**config.mk**
```make
export PLATFORM = asap7
export DESIGN_NAME = irq_ctrl
export DESIGN_NICKNAME = d
export VERILOG_FILES = /design/src/rtl/irq_ctrl.sv
export SDC_FILE = /design/constraint.sdc
export NUM_CORES = 1
export LEC_CHECK = 0
export BUFFER_PORTS_ARGS = -buffer_cell BUFx2_ASAP7_75t_R
export CORE_UTILIZATION = 52
export CORNER = BC
export CTS_CLUSTER_DIAMETER = 20
export CTS_CLUSTER_SIZE = 40
export DETAILED_ROUTE_END_ITERATION = 8
export PLACE_DENSITY_LB_ADDON = 0.12
export RECOVER_POWER = 100
export SYNTH_ARGS = -nofsm -noshare
export SYNTH_HDL_FRONTEND = slang
export SYNTH_SLANG_ARGS = --single-unit
```
**constraint.sdc**
```tcl
# times in ps, capacitances in fF
create_clock -name clk -period 570 [get_ports clk]
set_input_delay 57 -clock clk [delete_from_list [all_inputs] [get_ports clk]]
set_output_delay 57 -clock clk [all_outputs]
set_load 1 [all_outputs]
```
**src/rtl/irq_ctrl.sv**
```systemverilog
// irq_ctrl: memory-mapped interrupt controller for the pipelined core.
//
// Edge-detects NUM_SRC external request lines, runs a free-running machine
// timer with a compare register, and latches pending requests. Pending and
// enabled requests raise a one-cycle `interrupt` pulse. Further pulses are
// held off until software writes CLAIM to complete the handled request.
//
// Ports:
//   clk        core clock
//   reset      asynchronous, active-high reset
//   irq_src    external request lines (rising-edge sensitive, clk-synchronous)
//   addr       byte address of register (bits [1:0] ignored)
//   wdata      write data
//   we         write strobe
//   re         read strobe
//   rdata      combinational read data, 0 when re=0
//   interrupt  one-cycle request pulse to the core
//
// Register map (word index = addr[4:2]):
//   0 PENDING  (R, write-1-to-clear)    1 ENABLE  (RW)
//   2 MTIME    (RW)                     3 MTIMECMP (RW)
//   4 CLAIM    (read claims lowest active ID, write completes)
module irq_ctrl #(
  parameter int NUM_SRC = 4
) (
  input  logic               clk,
  input  logic               reset,
  input  logic [NUM_SRC-1:0] irq_src,
  input  logic [4:0]         addr,
  input  logic [31:0]        wdata,
  input  logic               we,
  input  logic               re,
  output logic [31:0]        rdata,
  output logic               interrupt
);

  localparam int NW = NUM_SRC + 1;  // external sources plus the timer

  localparam logic [2:0] SEL_PENDING  = 3'd0;
  localparam logic [2:0] SEL_ENABLE   = 3'd1;
  localparam logic [2:0] SEL_MTIME    = 3'd2;
  localparam logic [2:0] SEL_MTIMECMP = 3'd3;
  localparam logic [2:0] SEL_CLAIM    = 3'd4;

  typedef enum logic [1:0] {
    IDLE = 2'd0,
    FIRE = 2'd1,
    WAIT = 2'd2
  } state_t;

  state_t             state_reg, state_next;
  logic               interrupt_reg;
  logic [NUM_SRC-1:0] src_q_reg;
  logic [NW-1:0]      pending_reg, pending_next;
  logic [NW-1:0]      enable_reg;
  logic [31:0]        mtime_reg, mtimecmp_reg;

  logic [2:0]         reg_sel;
  logic               wr_pending, wr_enable, wr_mtime, wr_mtimecmp, wr_claim, rd_claim;
  logic [NW-1:0]      set_vec;
  logic [NW-1:0]      active;
  logic               claim_found;
  logic [4:0]         claim_id;
  logic [NW-1:0]      claim_onehot;
  logic               unused_addr_bits;

  assign reg_sel          = addr[4:2];
  assign unused_addr_bits = ^addr[1:0];

  assign wr_pending  = we && (reg_sel == SEL_PENDING);
  assign wr_enable   = we && (reg_sel == SEL_ENABLE);
  assign wr_mtime    = we && (reg_sel == SEL_MTIME);
  assign wr_mtimecmp = we && (reg_sel == SEL_MTIMECMP);
  assign wr_claim    = we && (reg_sel == SEL_CLAIM);
  assign rd_claim    = re && (reg_sel == SEL_CLAIM);

  // Set requests: one rising-edge detector per external line, plus the timer
  // match on the registered MTIME/MTIMECMP values.
  generate
    for (genvar gi = 0; gi < NUM_SRC; gi++) begin : g_edge
      assign set_vec[gi] = irq_src[gi] & ~src_q_reg[gi];
    end
  endgenerate
  assign set_vec[NUM_SRC] = (mtime_reg == mtimecmp_reg);

  assign active = pending_reg & enable_reg;

  // Lowest-index active request. Scanning from the top down lets the last
  // hit (the lowest index) overwrite any earlier one.
  always_comb begin
    claim_found  = 1'b0;
    claim_id     = '0;
    claim_onehot = '0;
    for (int i = NW - 1; i >= 0; i--) begin
      if (active[i]) begin
        claim_found     = 1'b1;
        claim_id        = 5'(i);
        claim_onehot    = '0;
        claim_onehot[i] = 1'b1;
      end
    end
  end

  // Clears are applied first so a same-cycle set always wins.
  always_comb begin
    pending_next = pending_reg;
    if (wr_pending) begin
      pending_next = pending_next & ~wdata[NW-1:0];
    end
    if (rd_claim && claim_found) begin
      pending_next = pending_next & ~claim_onehot;
    end
    pending_next = pending_next | set_vec;
  end

  always_comb begin
    state_next = state_reg;
    case (state_reg)
      IDLE:    if (|active) state_next = FIRE;
      FIRE:    state_next = WAIT;
      WAIT:    if (wr_claim) state_next = IDLE;
      default: state_next = IDLE;
    endcase
  end

  // interrupt is registered from the next-state decode, so it is high for
  // exactly the cycle the FSM spends in FIRE and cannot glitch.
  always_ff @(posedge clk or posedge reset) begin
    if (reset) begin
      state_reg     <= IDLE;
      interrupt_reg <= 1'b0;
    end else begin
      state_reg     <= state_next;
      interrupt_reg <= (state_next == FIRE);
    end
  end

  always_ff @(posedge clk or posedge reset) begin
    if (reset) begin
      src_q_reg    <= '0;
      pending_reg  <= '0;
      enable_reg   <= '0;
      mtime_reg    <= '0;
      mtimecmp_reg <= 32'hFFFF_FFFF;
    end else begin
      src_q_reg   <= irq_src;
      pending_reg <= pending_next;
      if (wr_enable) begin
        enable_reg <= wdata[NW-1:0];
      end
      // A software load replaces the increment for that cycle.
      mtime_reg <= wr_mtime ? wdata : mtime_reg + 32'd1;
      if (wr_mtimecmp) begin
        mtimecmp_reg <= wdata;
      end
    end
  end

  always_comb begin
    rdata = '0;
    if (re) begin
      case (reg_sel)
        SEL_PENDING:  rdata = 32'(pending_reg);
        SEL_ENABLE:   rdata = 32'(enable_reg);
        SEL_MTIME:    rdata = mtime_reg;
        SEL_MTIMECMP: rdata = mtimecmp_reg;
        SEL_CLAIM:    rdata = claim_found ? 32'(claim_id) : 32'hFFFF_FFFF;
        default:      rdata = '0;
      endcase
    end
  end

  assign interrupt = interrupt_reg;

endmodule
```
==> summary.md, run 1 <==
| Metric | Value |
|---|---|
| Clk root buf | BUFx4 |
| Total gr overflow | 0 |
| Util after Layout | 59.5% |
| Worst Setup End Kind | output port |
| Yosys reg bits | 80 |
| Final hold violation count | 0 |
| Crit. Startpoint | enable_reg[0]$_DFFE_PP0P_ |
| Die Span Y | 14.1 µm |
| CTS H-tree depth | 3 |
| CP peak stage delay | 82 ps |
| Final setup vio count | 0 |
| Drt pass-1 iters | 3 |
| Die X-Extent | 14.1 µm |
| Hold Path Class | input port to flip-flop |
| Status | complete, but fails checks |
| Crit path required time | 513 ps |
| Failing checks | capacitance limit, slew limit |
| Initial Utilization | 53.1% |
| CP Class | flip-flop to output port |
| Cell variety after synth | 39 |
| Area delta synth->final | 12.2% |
| Vias in the first global route | 4,968 |
| Starting DRT DRC Count | 120 |
| Final net count | 668 |
| Cell area after synthesis | 75.6 µm² |
| Vias | 5,365 |
| Ant diodes | 0 |
| Async SR Flop Fraction | 100% |
| DP Worst Slack | 254 ps |
| Max Clock Skew | 2.74 ps |
| Slowest cell on the critical path | AND3x1 |
| Fin area | 84.8 µm² |
| Share of layout cells above drive strength 1 | 40.1% |
| Max Cap Viol | 2 |
| TritonCTS clock tree | done |
| Largest net degree at the start of global routing | 65 |
| Reg2reg end | mtime_reg[25]$_DFF_PP0_ |
| First-pass GRT wire length | 2550 µm |
| Total Routing Usage GR | 10.3% |
| Setup TNS | 0 ps |
| Area of the core | 142 µm² |
| Crit path cell chain | OA222x2, AND3x1, OA21x2, BUFx2 |
| Maximum vdd drop | 0.00186 V |
| Max Fanout on Critical Path | 30 |
| Hold buffer count at CTS | 0 |
| Critical Path Sink | rdata[17] |
| I/O Buffers | 75 |
| PD cells | 8520 mW/mm² |
| Reg-to-Reg Start | mtime_reg[0]$_DFF_PP0_ |
| Pwr Total | 0.000722 W |
| Slew @ Worst Pin | 437 ps |
| Largest delay share family, worst path | simple AND/OR/NAND/NOR gates |
| R2r worst-path depth | 5 |
| Reg clk slew, reported paths | 18 ps |
| Post-route clock period utilization | 59.7% |
| Final Worst Setup Slack | 230 ps |
| R2R Setup Slk | 297 ps |
| Die ar. | 197 µm² |
| Max Slew Vio Count | 124 |
| FP Rows | 44 |
| Leak pwr | 44.1 nW |
| Post-Syn Instances | 503 |
| Io pins | 78 |
| Routed Antenna Nets | 0 |
| Ys flop type | DFFASRHQNx1 |
| CP Data Arrival Time | 283 ps |
| Remaining routing DRC violations | 0 |
| HPWL Detailed | 1150 µm |
| RSZ-0062 raised after global routing | false |
| Worst Hold Launch | irq_src[3] |
| Max Fclk | 2.94 GHz |
| Fillers | 805 |
| Placer Congestion | 0.575 |
| Total CTS buffers | 9 |
| Post-layout min period | 340 ps |
| Post-CTS setup buffers | 0 |
| Post-CTS Resized | 0 |
| Final wirelength | 1630 µm |
| Buffers & Inverters on Critical Path | 1 |
| Worst-Skew Late Latency | 47 ps |
| Area post-placement | 83.2 µm² |
| Clock Path Buffers | 2 |
| Max_slew headroom | -36.5% |
| Register area share after synthesis | 40.1% |
| Via density | 7.49 |
| Crit. path cell count | 4 |
| Multi-input gate area | 40.4 µm² |
| FF+latch area | 30.3 µm² |
| Syn avg cell area | 0.150 µm² |
| Ys Warns | 1 |
| DR WL/cell | 2.27 µm |
| Startpoint types | flip-flop |
| Sink Count | 80 |
==> how the worst min path moves through the flow <==
stage | end | slack (ps) | depth (start not counted)
finish | src_q_reg[3]$_DFF_PP0_ | 7 | 1
global route | src_q_reg[3]$_DFF_PP0_ | 3 | 1
CTS | src_q_reg[3]$_DFF_PP0_ | 6 | 1
detailed placement | pending_reg[3]$_DFF_PP0_ | 41 | 1
global placement | pending_reg[1]$_DFF_PP0_ | 41 | 1
floorplan | pending_reg[2]$_DFF_PP0_ | 40 | 1
==> routing by layer <==
layer	global-route usage (%)	wire, µm
M2	23.5	605
M3	21.3	821
M4	2.14	146
M5	3.23	53
M6	0	0
M7	0	0
==> layout make-up <==
cell class / instances / area share [%]
Clock buffer: 14 / 1.82
Clock inverter: 2 / 0.172
Inverter: 13 / 0.671
Multi-Input combinational cell: 361 / 47.7
Sequential cell: 80 / 35.8
Tap cell: 88 / 3.03
Tie cell: 80 / 4.13
Timing Repair Buffer: 78 / 6.72
==> synth_stat cells, types with 5 or more instances <==
cell type / n / area share (%)
AND2x2: 19 / 2.2
OAI22x1: 37 / 7.1
INVx1: 13 / 0.75
AO22x1: 7 / 1.2
NAND2x1: 47 / 5.4
OA21x2: 72 / 9.7
OR3x1: 15 / 1.7
AND3x1: 13 / 1.5
OAI21x1: 13 / 2.0
OR4x1: 15 / 2.0
NOR2x1: 8 / 0.93
OR4x2: 6 / 0.93
OR2x2: 5 / 0.58
XOR2x2: 39 / 8.3
DFFASRHQNx1: 80 / 40
AO21x1: 29 / 3.4
OR5x1: 8 / 1.2
BUFx6f: 7 / 1.4
BUFx2: 35 / 3.4
==> logic make-up (layout without fill, tap and decap cells) <==
kind of cell	count (synthesis)	count (layout)	synth area share, %
simple gates	145	145	17.9
compound gates	176	176	27.1
xor+xnor	40	40	8.49
other cells	1	80	0.0579
flops	80	80	40.1
buf+inv	61	107	6.25
==> per-stage QoR <==
stage,hold WS [ps],cells
after floorplan,40.3,582
after global placement,40.8,700
after detailed placement,41.1,700
after CTS,5.68,716
after global routing,2.97,716
final,6.79,716
==> where the power goes <==
part,total [W],switching (W),internal (W)
combinational,0.000251,0.0000908,0.000160
sequential,0.000333,0.0000817,0.000251
clock,0.000138,0.0000727,0.0000658
==> placed cells by master (no fill, tap or decap), types with 2 or more instances in the layout <==
cell type,instances
INVx3,2
AND3x1,13
OR3x1,17
OA211x2,4
NOR2x1,8
BUFx4,9
OR5x1,8
AOI221x1,3
OA22x2,2
NAND2x1,47
OAI21x1,13
AO22x1,7
TIEHIx1,80
AND2x2,19
OR2x2,5
AO221x1,2
INVx1,13
OR3x2,2
AO21x1,29
OR4x2,6
BUFx2,80
OA222x2,2
OR4x1,15
OA21x2,72
OAI22x1,37
DFFASRHQNx1,80
OR2x4,2
XOR2x2,39
Power figures use the tool's default switching activity.
==> run 2, diff against run 1 <==
--- a/config.mk
+++ b/config.mk
@@ -5,6 +5,7 @@
 export SDC_FILE = /design/constraint.sdc
 export NUM_CORES = 1
 export LEC_CHECK = 0
+export ABC_AREA = 1
 export BUFFER_PORTS_ARGS = -buffer_cell BUFx2_ASAP7_75t_R
 export CORE_UTILIZATION = 52
 export CORNER = BC
==> constraint.sdc (replaced) <==
# times in ps, capacitances in fF
create_clock -name clk -period 300 [get_ports clk]
set_input_delay 30 -clock clk [delete_from_list [all_inputs] [get_ports clk]]
set_output_delay 30 -clock clk [all_outputs]
set_load 1 [all_outputs]
==> summary.md, run 2 <==
| Metric | Value |
|---|---|
| Worst-Skew Late Latency | 49 ps |
| Area delta synth->final | 16.1% |
| Proportion of power drawn by the clock network | 18.7% |
| Vias | 6,099 |
| Hold Slack | 3.25 ps |
| Hold Crit Depth | 3 |
| Status | complete, no violations |
| Hold Path Class | input port to flip-flop |
| Maximum vdd drop | 0.00420 V |
| Post-synth top area share | 35.0% |
| Crit path required time | 270 ps |
| Die X-Extent | 14.9 µm |
| Max Fanout on Critical Path | 15 |
| Worst Setup End Kind | output port |
| Ys Warns | 1 |
| Final net count | 863 |
| Max_slew headroom | 52.9% |
| Ys flop type | DFFASRHQNx1 |
| Post-layout min period | 288 ps |
| Max Clock Skew | 3.52 ps |
| Final setup vio count | 0 |
| Max Slew Vio Count | 0 |
| Final wirelength | 1780 µm |
| TritonCTS clock tree | done |
| CP Class | flip-flop to output port |
| Share of layout cells above drive strength 1 | 32.0% |
| Switching pwr | 0.000603 W |
| Max Cap Viol | 0 |
| Initial Utilization | 53.1% |
| Drt pass-1 iters | 4 |
| Post-route clock period utilization | 96.0% |
| Pwr Total | 0.00158 W |
| Top cells by area, synth | DFFASRHQNx1 35%, NOR2x1 11%, NAND2x1 7.1%, XOR2x2 6.7%, AOI21x1 6.3% |
| Hold buffer count at CTS | 42 |
| Placer Congestion | 0.564 |
| Biggest area consumer among synthesized cells | DFFASRHQNx1 |
| Switching share of total power | 38.1% |
| Commonest non-fill, non-tap cell in the layout | BUFx2 |
| Placed cell count | 858 |
| R2R Setup Slk | 55 ps |
| Vias in the first global route | 5,897 |
| Starting DRT DRC Count | 100 |
| DP Worst Slack | 65.7 ps |
| HPWL Detailed | 1390 µm |
| Total Routing Usage GR | 9.98% |
| Endpoint, Worst Hold | src_q_reg[3]$_DFF_PP0_ |
| Clock Path Buffers | 2 |
| Reg power frac | 39.4% |
| R2r worst-path depth | 6 |
| Post-CTS Resized | 0 |
| Comb pwr share | 41.9% |
| Die ar. | 222 µm² |
| Cell with the most instances after synthesis | NOR2x1 |
| Post-synth top cells | 111 x NOR2x1, 80 x DFFASRHQNx1, 70 x NAND2x1, 58 x AO21x1, 47 x AOI21x1 |
| Post-Syn Instances | 635 |
| FP Rows | 47 |
| Remaining routing DRC violations | 0 |
| Largest net degree at the start of global routing | 39 |
| CTS H-tree depth | 3 |
| Worst Hold Launch | irq_src[3] |
| Cell area after synthesis | 86.5 µm² |
| Most frequent cells in the layout | 123 x BUFx2, 115 x NOR2x1, 80 x DFFASRHQNx1, 80 x TIEHIx1, 73 x NAND2x1 |
| Internal power | 0.000982 W |
| Syn avg cell area | 0.136 µm² |
| Area of the core | 163 µm² |
| Final hold violation count | 0 |
| Reg2reg end | mtime_reg[16]$_DFF_PP0_ |
| Reg-to-Reg Start | mtime_reg[0]$_DFF_PP0_ |
| Total gr overflow | 0 |
| DR WL/cell | 1.94 µm |
| First-pass GRT wire length | 2880 µm |
| Register area share after synthesis | 35.0% |
| Leak pwr | 52.9 nW |
| Io pins | 78 |
| Slew @ Worst Pin | 151 ps |
| Post-CTS setup buffers | 0 |
| Routed Antenna Nets | 0 |
| RSZ-0062 raised after global routing | false |
| Cell variety after synth | 32 |
| Clk root buf | BUFx4 |
| Yosys reg bits | 80 |
| Final Worst Setup Slack | 12.0 ps |
| Setup TNS | 0 ps |
| I/O Buffers | 75 |
| Reg clk slew, reported paths | 20 ps |
| Max Fclk | 3.47 GHz |
| Startpoint types | flip-flop |
| Die Span Y | 14.9 µm |
| Non-Filler Instances | 917 |
| Async SR Flop Fraction | 100% |
| Total CTS buffers | 9 |
| Via density | 6.65 |
| Ant diodes | 0 |
| Sink Count | 80 |
| PD cells | 15,800 mW/mm² |
| CP Data Arrival Time | 258 ps |
==> run 2: changes by cell type in the layout (fill, tap and decap cells not counted), sizes merged, moves of 17 or more <==
| cell | previous run | this run |
|---|---|---|
| NOR2 | 8 | 117 |
| OA21 | 72 | 5 |
| BUF | 92 | 142 |
| AOI21 | 0 | 47 |
| OAI22 | 37 | 0 |
| INV | 15 | 46 |
| NAND2 | 47 | 77 |
| AO21 | 30 | 59 |
| OA22 | 2 | 26 |
| OR3 | 20 | 0 |
| OAI21 | 13 | 31 |
| OR4 | 21 | 4 |
==> run 2: per-stage QoR <==
stage / area, µm² / util, %
3_5_place_dp: 96.2 / 59.0
3_3_place_gp: 96.2 / 59.0
6_report: 100 / 61.6
2_1_floorplan: 90.0 / -
4_1_cts: 101 / 62.0
5_1_grt: 100 / 61.6
==> run 2: critical path, stage by stage, from the launching register on <==
cell and delay (ps):
DFFASRHQNx1 50, INVx2 13, NAND2x1 10, AND2x2 20, INVx2 11, NOR2x2 13
NAND2x2 31, BUFx6f 30, AOI21x1 9, BUFx2 17
==> run 2: logic make-up after synthesis <==
group / after synthesis / share of synthesized area, %
AND/OR/NAND/NOR: 257 / 28.1
AO/OA/AOI/OAI: 174 / 22.5
flip-flops: 80 / 35.0
buffers and inverters: 79 / 6.12
XOR/XNOR: 44 / 8.22
other: 1 / 0.0505
==> run 2: cell type report <==
cell class                      count  area (µm²)
Tie cell                           80        3.50
Multi-Input combinational cell    475        50.2
Timing Repair Buffer              129        9.74
Inverter                           43        1.98
Tap cell                           94        2.74
Clock buffer                       13        1.69
Clock inverter                      3       0.248
Sequential cell                    80        30.3
Fill cell                         949        62.7
==> run 2: worst max-delay path by stage <==
| stage | startpoint | end | slack (ps) |
|---|---|---|---|
| 2_1_floorplan | reset | mtimecmp_reg[0]$_DFFE_PP1P_ | 24 |
| 3_3_place_gp | enable_reg[0]$_DFFE_PP0P_ | rdata[31] | 69 |
| 3_5_place_dp | enable_reg[0]$_DFFE_PP0P_ | rdata[20] | 66 |
| 4_1_cts | enable_reg[0]$_DFFE_PP0P_ | rdata[20] | 10 |
| 5_1_grt | enable_reg[0]$_DFFE_PP0P_ | rdata[20] | 0.4 |
| 6_report | enable_reg[0]$_DFFE_PP0P_ | rdata[28] | 12 |
==> run 2: per-layer routing <==
| metal | wire, µm | vias up | track usage (%) |
|---|---|---|---|
| M1 | - | 2352 | - |
| M2 | 679 | 3416 | 22.1 |
| M3 | 932 | 267 | 21.2 |
| M4 | 118 | 64 | 2.31 |
| M5 | 53 | 0 | 2.75 |
| M6 | 0 | 0 | 0 |
| M7 | 0 | - | 0 |
==> run 2: power by group through the flow <==
stage          logic (W)  registers [W]  clock network (W)
2_1_floorplan   0.000619       0.000599                  0
3_3_place_gp    0.000653       0.000632                  0
3_5_place_dp    0.000658       0.000635                  0
4_1_cts         0.000672       0.000625           0.000299
5_1_grt         0.000694       0.000632           0.000311
6_report        0.000665       0.000624           0.000297
==> run 3, diff against run 2 <==
==> constraint.sdc (replaced) <==
# times in ps, capacitances in fF
create_clock -name clk -period 354 [get_ports clk]
set_input_delay 35.4 -clock clk [delete_from_list [all_inputs] [get_ports clk]]
set_output_delay 35.4 -clock clk [all_outputs]
set_load 1 [all_outputs]
==> summary.md, run 3 (synthesis gave the netlist of run 2 again) <==
| Metric | Value |
|---|---|
| Final net count | 853 |
| TritonCTS clock tree | done |
| CP Data Arrival Time | 273 ps |
| Final wirelength | 1790 µm |
| Hold Crit Depth | 2 |
| Via density | 6.75 |
| CP Class | flip-flop to output port |
| Util after Layout | 60.7% |
| Remaining routing DRC violations | 0 |
| Drt pass-1 iters | 3 |
| I/O Buffers | 75 |
| Worst Hold Launch | wdata[3] |
| Crit path cell chain | INVx1, NAND2x2, AND2x2, OAI21x1, NOR2x2, NAND2x2, AOI21x1, BUFx2 |
| Multi-input gate area | 50.2 µm² |
| Pwr Total | 0.00131 W |
| DR WL/cell | 1.97 µm |
| CP peak stage delay | 56 ps |
| Final hold violation count | 0 |
| RSZ-0062 raised after global routing | false |
| Crit. path cell count | 8 |
| Max_slew headroom | 32.1% |
| Maximum vdd drop | 0.00382 V |
| Most frequent cells in the layout | 117 x BUFx2, 115 x NOR2x1, 80 x DFFASRHQNx1, 80 x TIEHIx1, 73 x NAND2x1 |
| Sink Count | 80 |
| Status | complete, no violations |
| Post-route clock period utilization | 87.2% |
| Placer Congestion | 0.554 |
| Max Fclk | 3.24 GHz |
| Worst-Skew Late Latency | 49 ps |
| Leak pwr | 51.3 nW |
| Slew @ Worst Pin | 217 ps |
| PD cells | 13,200 mW/mm² |
| Initial Utilization | 53.1% |
| R2r worst-path depth | 6 |
| Proportion of power drawn by the clock network | 16.7% |
| Reg-to-Reg Start | mtime_reg[0]$_DFF_PP0_ |
| R2R Setup Slk | 108 ps |
| Worst Setup End Kind | output port |
| Commonest non-fill, non-tap cell in the layout | BUFx2 |
| Total Routing Usage GR | 10.1% |
| Area delta synth->final | 14.5% |
| Slowest cell on the critical path | NAND2x2 |
| Starting DRT DRC Count | 132 |
| Max Cap Viol | 0 |
| Clock Path Buffers | 2 |
| Max Slew Vio Count | 0 |
| Final setup vio count | 0 |
| Routed Antenna Nets | 0 |
| Crit path required time | 319 ps |
| Max Fanout on Critical Path | 29 |
| Total CTS buffers | 9 |
| Clk root buf | BUFx4 |
| Startpoint types | flip-flop |
| Reg2reg end | mtime_reg[16]$_DFF_PP0_ |
| FP Rows | 47 |
| Post-layout min period | 309 ps |
| Buffers & Inverters on Critical Path | 2 |
| First-pass GRT wire length | 2900 µm |
| CTS H-tree depth | 3 |
| Die ar. | 222 µm² |
| Die Span Y | 14.9 µm |
| Io pins | 78 |
| Placed cell count | 855 |
| Switching pwr | 0.000496 W |
| Area of the core | 163 µm² |
| Die X-Extent | 14.9 µm |
| Hold Slack | 4.09 ps |
| Fillers | 916 |
| Share of layout cells above drive strength 1 | 30.7% |
| FF+latch area | 30.3 µm² |
| Endpoint, Worst Hold | mtimecmp_reg[3]$_DFFE_PP1P_ |
| Critical Path Most Common Cell | NAND2x2 |
| Post-CTS Resized | 0 |
| Ant diodes | 0 |
| Max Clock Skew | 3.17 ps |
| Setup TNS | 0 ps |
| Hold Path Class | input port to flip-flop |
| Vias | 6,110 |
| Reg clk slew, reported paths | 18 ps |
| Total gr overflow | 0 |
| Comb pwr share | 42.8% |
| Reg power frac | 40.4% |
| Non-Filler Instances | 905 |
| Largest net degree at the start of global routing | 33 |
| Switching share of total power | 38.0% |
| Largest delay share family, worst path | simple AND/OR/NAND/NOR gates |
| HPWL Detailed | 1350 µm |
| Vias in the first global route | 5,930 |
| Internal power | 0.000809 W |
==> run 3: changes by cell type in the layout (fill, tap and decap cells not counted), moves of 2 or more <==
cell / previous run / this run
BUFx8: 0 / 3
BUFx12: 3 / 0
BUFx2: 123 / 117
BUFx6f: 4 / 1
INVx2: 7 / 5
INVx3: 2 / 0
INVx1: 36 / 38
==> run 3: final cells by class <==
cell class,count,share of cell area [%]
tap,94,2.77
sequential,80,30.6
clock buffer,14,1.60
multi-input combinational,475,50.6
tie,80,3.53
timing repair buffer,119,8.88
inverter,43,1.97
==> run 3: repair_timing <==
item / CTS / global route
setup buffers: 0 / 0
hold endpoints to repair: 39 / 6
hold buffers: 32 / 4
endpoints found under the setup margin: 0 / 0
==> run 3: worst reg2reg max path, stage by stage, from the launching register on <==
cell	delay (ps)
DFFASRHQNx1	53
NOR2x1	38
NAND2x1	36
NOR2x1	30
NAND3x1	39
XOR2x1	22
AO21x2	16
==> run 3: worst max-delay path by stage <==
| stage | from | end | slack [ps] |
|---|---|---|---|
| after floorplan | reset | mtimecmp_reg[0]$_DFFE_PP1P_ | 73 |
| after global placement | addr[4] | rdata[19] | 100 |
| after detailed placement | addr[4] | rdata[16] | 97 |
| after CTS | enable_reg[0]$_DFFE_PP0P_ | rdata[16] | 53 |
| after global routing | pending_reg[3]$_DFF_PP0_ | rdata[16] | 33 |
| final | pending_reg[3]$_DFF_PP0_ | rdata[16] | 45 |
==> run 3: metal layers <==
layer | wire length, µm | track usage [%]
M2 | 690 | 22.5
M3 | 924 | 21.2
M4 | 116 | 2.04
M5 | 55 | 3.08
M6 | 0 | 0
M7 | 0 | 0
==> run 3: stage by stage <==
step	worst slack (ps)	cell area, µm²
after detailed placement	97.4	95.8
after global placement	100	95.8
after floorplan	72.9	90.0
after global routing	33.3	99.1
after CTS	53.4	99.7
final	45.3	99.1
==> run 3: power by group through the flow <==
| stage | Clock, W | Sequential [W] | Combinational, W |
|---|---|---|---|
| 3_3_place_gp | 0 | 0.000536 | 0.000552 |
| 6_report | 0.000218 | 0.000528 | 0.000559 |
| 5_1_grt | 0.000232 | 0.000535 | 0.000584 |
| 2_1_floorplan | 0 | 0.000508 | 0.000525 |
| 3_5_place_dp | 0 | 0.000537 | 0.000556 |
| 4_1_cts | 0.000222 | 0.000529 | 0.000566 |
